### src/rtl/header_pad.sv
// Assembles an 80-byte block header into the 1024-bit padded double-SHA message.
// Define HEADER_PAD_NONCE_SWEEP_EN to add the nonce sweep (STEP state, nonce_wrap).
module header_pad #(
  parameter logic [31:0] NONCE_STEP = 32'd1
) (
  input  logic          clk,
  input  logic          rst,
  input  logic [7:0]    in_byte,
  input  logic          in_valid,
  output logic          in_ready,
  input  logic          flush,
  output logic [1023:0] message,
  output logic          msg_valid,
  input  logic          msg_ready,
  output logic [31:0]   nonce,
  output logic          nonce_wrap,
  output logic          busy
);

  typedef enum logic [1:0] {LOAD, OFFER, STEP} state_t;

  state_t       state;
  logic [6:0]   count;
  logic [631:0] hdr_buf;
  logic         accept_byte;
  logic         accept_msg;

  // A step of zero would never terminate; above 2^31 the sweep skips most of the space.
  if (NONCE_STEP == 32'd0 || NONCE_STEP > 32'h8000_0000) begin : g_step_check
    $error("header_pad: NONCE_STEP must be in 1..2^31");
  end

  assign in_ready    = (state == LOAD) & ~flush;
  assign busy        = (state != LOAD);
  assign accept_byte = in_valid & in_ready;
  assign accept_msg  = msg_valid & msg_ready;

`ifdef HEADER_PAD_NONCE_SWEEP_EN
  logic [32:0] step_sum;
  logic        wrap_q;

  assign step_sum   = {1'b0, nonce} + {1'b0, NONCE_STEP};
  assign nonce_wrap = wrap_q;
`else
  assign nonce_wrap = 1'b0;
`endif

  // Bytes 0..78 wait in hdr_buf; byte 79 arrives straight from the input when the message is built.
  always_ff @(posedge clk or posedge rst) begin
    if (rst) begin
      state     <= LOAD;
      count     <= 7'd0;
      hdr_buf   <= '0;
      message   <= '0;
      nonce     <= 32'd0;
      msg_valid <= 1'b0;
`ifdef HEADER_PAD_NONCE_SWEEP_EN
      wrap_q    <= 1'b0;
`endif
    end else if (flush) begin
      state     <= LOAD;
      count     <= 7'd0;
      msg_valid <= 1'b0;
`ifdef HEADER_PAD_NONCE_SWEEP_EN
      wrap_q    <= 1'b0;
`endif
    end else begin
`ifdef HEADER_PAD_NONCE_SWEEP_EN
      wrap_q <= 1'b0;
`endif
      case (state)
        LOAD: begin
          if (accept_byte) begin
            if (count == 7'd79) begin
              message   <= {hdr_buf, in_byte, 8'h80, 312'd0, 64'h0000_0000_0000_0280};
              nonce     <= {in_byte, hdr_buf[7:0], hdr_buf[15:8], hdr_buf[23:16]};
              msg_valid <= 1'b1;
              count     <= 7'd0;
              state     <= OFFER;
            end else begin
              for (int i = 0; i < 79; i++) begin
                if (count == 7'(i)) hdr_buf[631-8*i -: 8] <= in_byte;
              end
              count <= count + 7'd1;
            end
          end
        end
        OFFER: begin
          if (accept_msg) begin
            msg_valid <= 1'b0;
`ifdef HEADER_PAD_NONCE_SWEEP_EN
            // The overflow is known at accept time so the pulse lines up with STEP.
            wrap_q <= step_sum[32];
            state  <= STEP;
`else
            state  <= LOAD;
`endif
          end
        end
`ifdef HEADER_PAD_NONCE_SWEEP_EN
        STEP: begin
          if (step_sum[32]) begin
            state <= LOAD;
          end else begin
            message[415:384] <= {step_sum[7:0], step_sum[15:8], step_sum[23:16], step_sum[31:24]};
            nonce            <= step_sum[31:0];
            msg_valid        <= 1'b1;
            state            <= OFFER;
          end
        end
`endif
        default: state <= LOAD;
      endcase
    end
  end

endmodule

### config.mk
export PLATFORM = asap7
export DESIGN_NAME = header_pad
export DESIGN_NICKNAME = d
export VERILOG_FILES = /design/src/rtl/header_pad.sv
export SDC_FILE = /design/constraint.sdc
export NUM_CORES = 2
export LEC_CHECK = 0
export BUFFER_PORTS_ARGS = -buffer_cell BUFx3_ASAP7_75t_R
export CAP_MARGIN = 20
export CORE_ASPECT_RATIO = 1.75
export CORE_MARGIN = 2.5
export CORE_UTILIZATION = 62
export CORNER = WC
export CTS_CLUSTER_SIZE = 16
export DETAILED_ROUTE_END_ITERATION = 16
export PLACE_DENSITY_LB_ADDON = 0.15
export SLEW_MARGIN = 20
export SYNTH_ARGS = -nofsm -noshare
export SYNTH_HDL_FRONTEND = slang
export SYNTH_SLANG_ARGS = --single-unit
### constraint.sdc
# times in ps, capacitances in fF
create_clock -name clk -period 11850 [get_ports clk]
set_clock_uncertainty 20 [all_clocks]
set_input_delay 1777.5 -clock clk [delete_from_list [all_inputs] [get_ports clk]]
set_output_delay 1777.5 -clock clk [all_outputs]
set_load 3 [all_outputs]
==> flow_summary.json <==
{
  "grt_max_degree": 95,
  "ios": 1073,
  "route.detailed.drc": 0,
  "yosysWarnings": 1,
  "grt_overflow": 0,
  "cts_root_buffer": "BUFx16f",
  "drt-wirelength-per-cell_um": 2.59,
  "grt_usage": 0.137,
  "fin_crit_sh": 0.319,
  "ys_types": 26,
  "ys_ff_latch": 1281,
  "drtIter0Drc": 1860,
  "die_x_um": 33.3,
  "final_cell_mix": "1,281 x DFFASRHQNx1, 1,281 x TIEHIx1, 1,258 x INVx1",
  "cts-resized-gates": 0,
  "start_util": 0.626,
  "totalWireLength_um": 21400,
  "power_per_cell_area_nw_per_um2": 193,
  "drtPass1Iterations": 4,
  "grt_pass1_wl_um": 31400,
  "design_area_sq_um": 1000,
  "core-area_sq_um": 1390,
  "leakage_nw": 11700,
  "cts_setup_buffers": 0,
  "setup_viol_count_final": 0,
  "fin_crit_ps": 3778,
  "ant_nets": 0,
  "htree_levels": 3,
  "vdd_drop_max_mv": 0.166,
  "worstSetupPathType": "in2out",
  "gp_congestion": 0.577,
  "vias": 57200,
  "cp_cell_sequence": "BUFx3, INVx1, AND2x2, BUFx3",
  "slowest_stage": "INVx1",
  "worst_path_most_repeated_cell": "BUFx3",
  "cp_top_family": "buffers and inverters",
  "dieArea_sq_um": 1810,
  "viasPerCell": 6.92,
  "critPathBufInv": 3,
  "drive_above_1_share": 0.282,
  "hold_slack_ps": 61.2,
  "grt_pass1_vias": 50800,
  "dp_hpwl_um": 14900,
  "fill_cells": 6868,
  "clock_sinks": 1281,
  "nets": 7819,
  "place.port_buffers": 690,
  "cts_tree": "done",
  "drv_cap": 0,
  "max_freq_ghz": 0.265,
  "final-hold-violation-count": 0,
  "cp-end-kind": "output pin",
  "tns_ps": 0,
  "place_area_sq_um": 952,
  "fin_util": 0.722,
  "synthCells": 6044,
  "cts_buffer_depth": 3,
  "area_growth_pct": 15.4,
  "cts-hold-fix-buffers": 0,
  "hold_class": "reg2reg",
  "crit_fanout": 13,
  "crit_required_ps": 10053,
  "drv_slew": 0,
  "syn_area_per_cell_sq_um": 0.143,
  "n_antenna_cell": 0,
  "rows": 182,
  "rsz0062_at_grt": "no",
  "status": "finished clean",
  "slowest_delay_ps": 68,
  "synthesis.area_sq_um": 867,
  "slew_headroom": 0.187,
  "totalPowerFinal_w": 0.000193,
  "critPathLaunchType": "input port",
  "clkTransAtPathRegs_ps": 18,
  "clock_latency_ps": 131,
  "cts_buffers": 90,
  "crit_arrival_ps": 1981,
  "worst_pin_slew_ps": 260,
  "ys_seq_area_frac": 0.560,
  "die_h_um": 54.5
}
==> layer usage <==
metal | vias up | GRT usage | wire length (um) | part of all wire
M1 | 19900 | - | - | -
M2 | 31800 | 0.312 | 6690 | 0.31
M7 | - | 0 | 0 | 0
M6 | 0 | 0 | 0 | 0
M5 | 8 | 0.0254 | 613 | 0.029
M4 | 500 | 0.0754 | 4090 | 0.19
M3 | 4896 | 0.266 | 10000 | 0.47
==> synthesized netlist by cell type <==
master       instances  area (sq um)
NAND2x1            667          58.3
OAI21x1              8         0.933
AO21x1             236          20.6
BUFx12f             56          14.7
BUFx2              711          51.8
OR5x1                5         0.583
INVx1             1259          55.1
TIEHIx1              1        0.0437
OA21x2            1249           127
OR2x2               11         0.962
BUFx4f               3         0.350
AND2x2              33          2.89
TIELOx1              1        0.0437
AOI21x1             24          2.80
OR4x1               11          1.12
NOR3x1               1         0.160
XNOR2x2              4         0.642
AND4x1              11          1.12
NOR2x1              50          4.37
BUFx3               27          2.36
OA211x2              2         0.233
DFFASRHQNx1       1281           486
NAND3x1              1         0.160
AND3x1               8         0.700
OR3x1              382          33.4
AND5x1               2         0.233
==> power breakdown <==
| group | leakage, nW | internal [W] | switching [W] | total, W |
|---|---|---|---|---|
| sequential | 3190 | 0.0000744 | 0.000000379 | 0.0000779 |
| clock | 889 | 0.0000589 | 0.0000345 | 0.0000943 |
| combinational | 7660 | 0.00000312 | 0.0000101 | 0.0000209 |
| total | 11700 | 0.000136 | 0.0000450 | 0.000193 |
==> registers in the layout (all words and copies together), names as in the netlist <==
signal	count
count	7
msg_valid	1
message	610
nonce	31
hdr_buf	632
==> layout make-up <==
cell class,instances,area [sq um],area share
Clock buffer,92,38.8,0.0388
Clock inverter,3,0.948,0.000947
Inverter,1259,55.1,0.0551
Multi-Input combinational cell,2705,257,0.257
Sequential cell,1281,486,0.485
Tap cell,456,13.3,0.0133
Tie cell,1663,72.7,0.0727
Timing Repair Buffer,806,77.0,0.0770
==> final timing paths <==
path / to / slack [ps] / startpoint / cells after the start
setup / recovery: in_ready / 8072 / flush / 4
hold / removal: message[897] / 61 / hdr_buf[505] / 1
setup reg to reg: message[531] / 10498 / count[0] / 11
hold reg to reg: message[897] / 61 / hdr_buf[505] / 1
max in group asynchronous: hdr_buf[77] / 9282 / rst / 7
min in group asynchronous: hdr_buf[376] / 1662 / rst / 2
==> stage by stage <==
step,std cells,setup slack [ps]
after floorplan,7705,3715
after global placement,8136,8079
after detailed placement,8138,8074
after CTS,8233,8074
after global routing,8265,8063
final,8265,8072
==> logic make-up after synthesis <==
logic type	share of synthesized area
flip-flops	0.560
AO/OA/AOI/OAI	0.175
other	0.000101
buffers and inverters	0.143
XOR/XNOR	0.000740
AND/OR/NAND/NOR	0.120
Note: power is estimated with default switching activity, not from simulation.
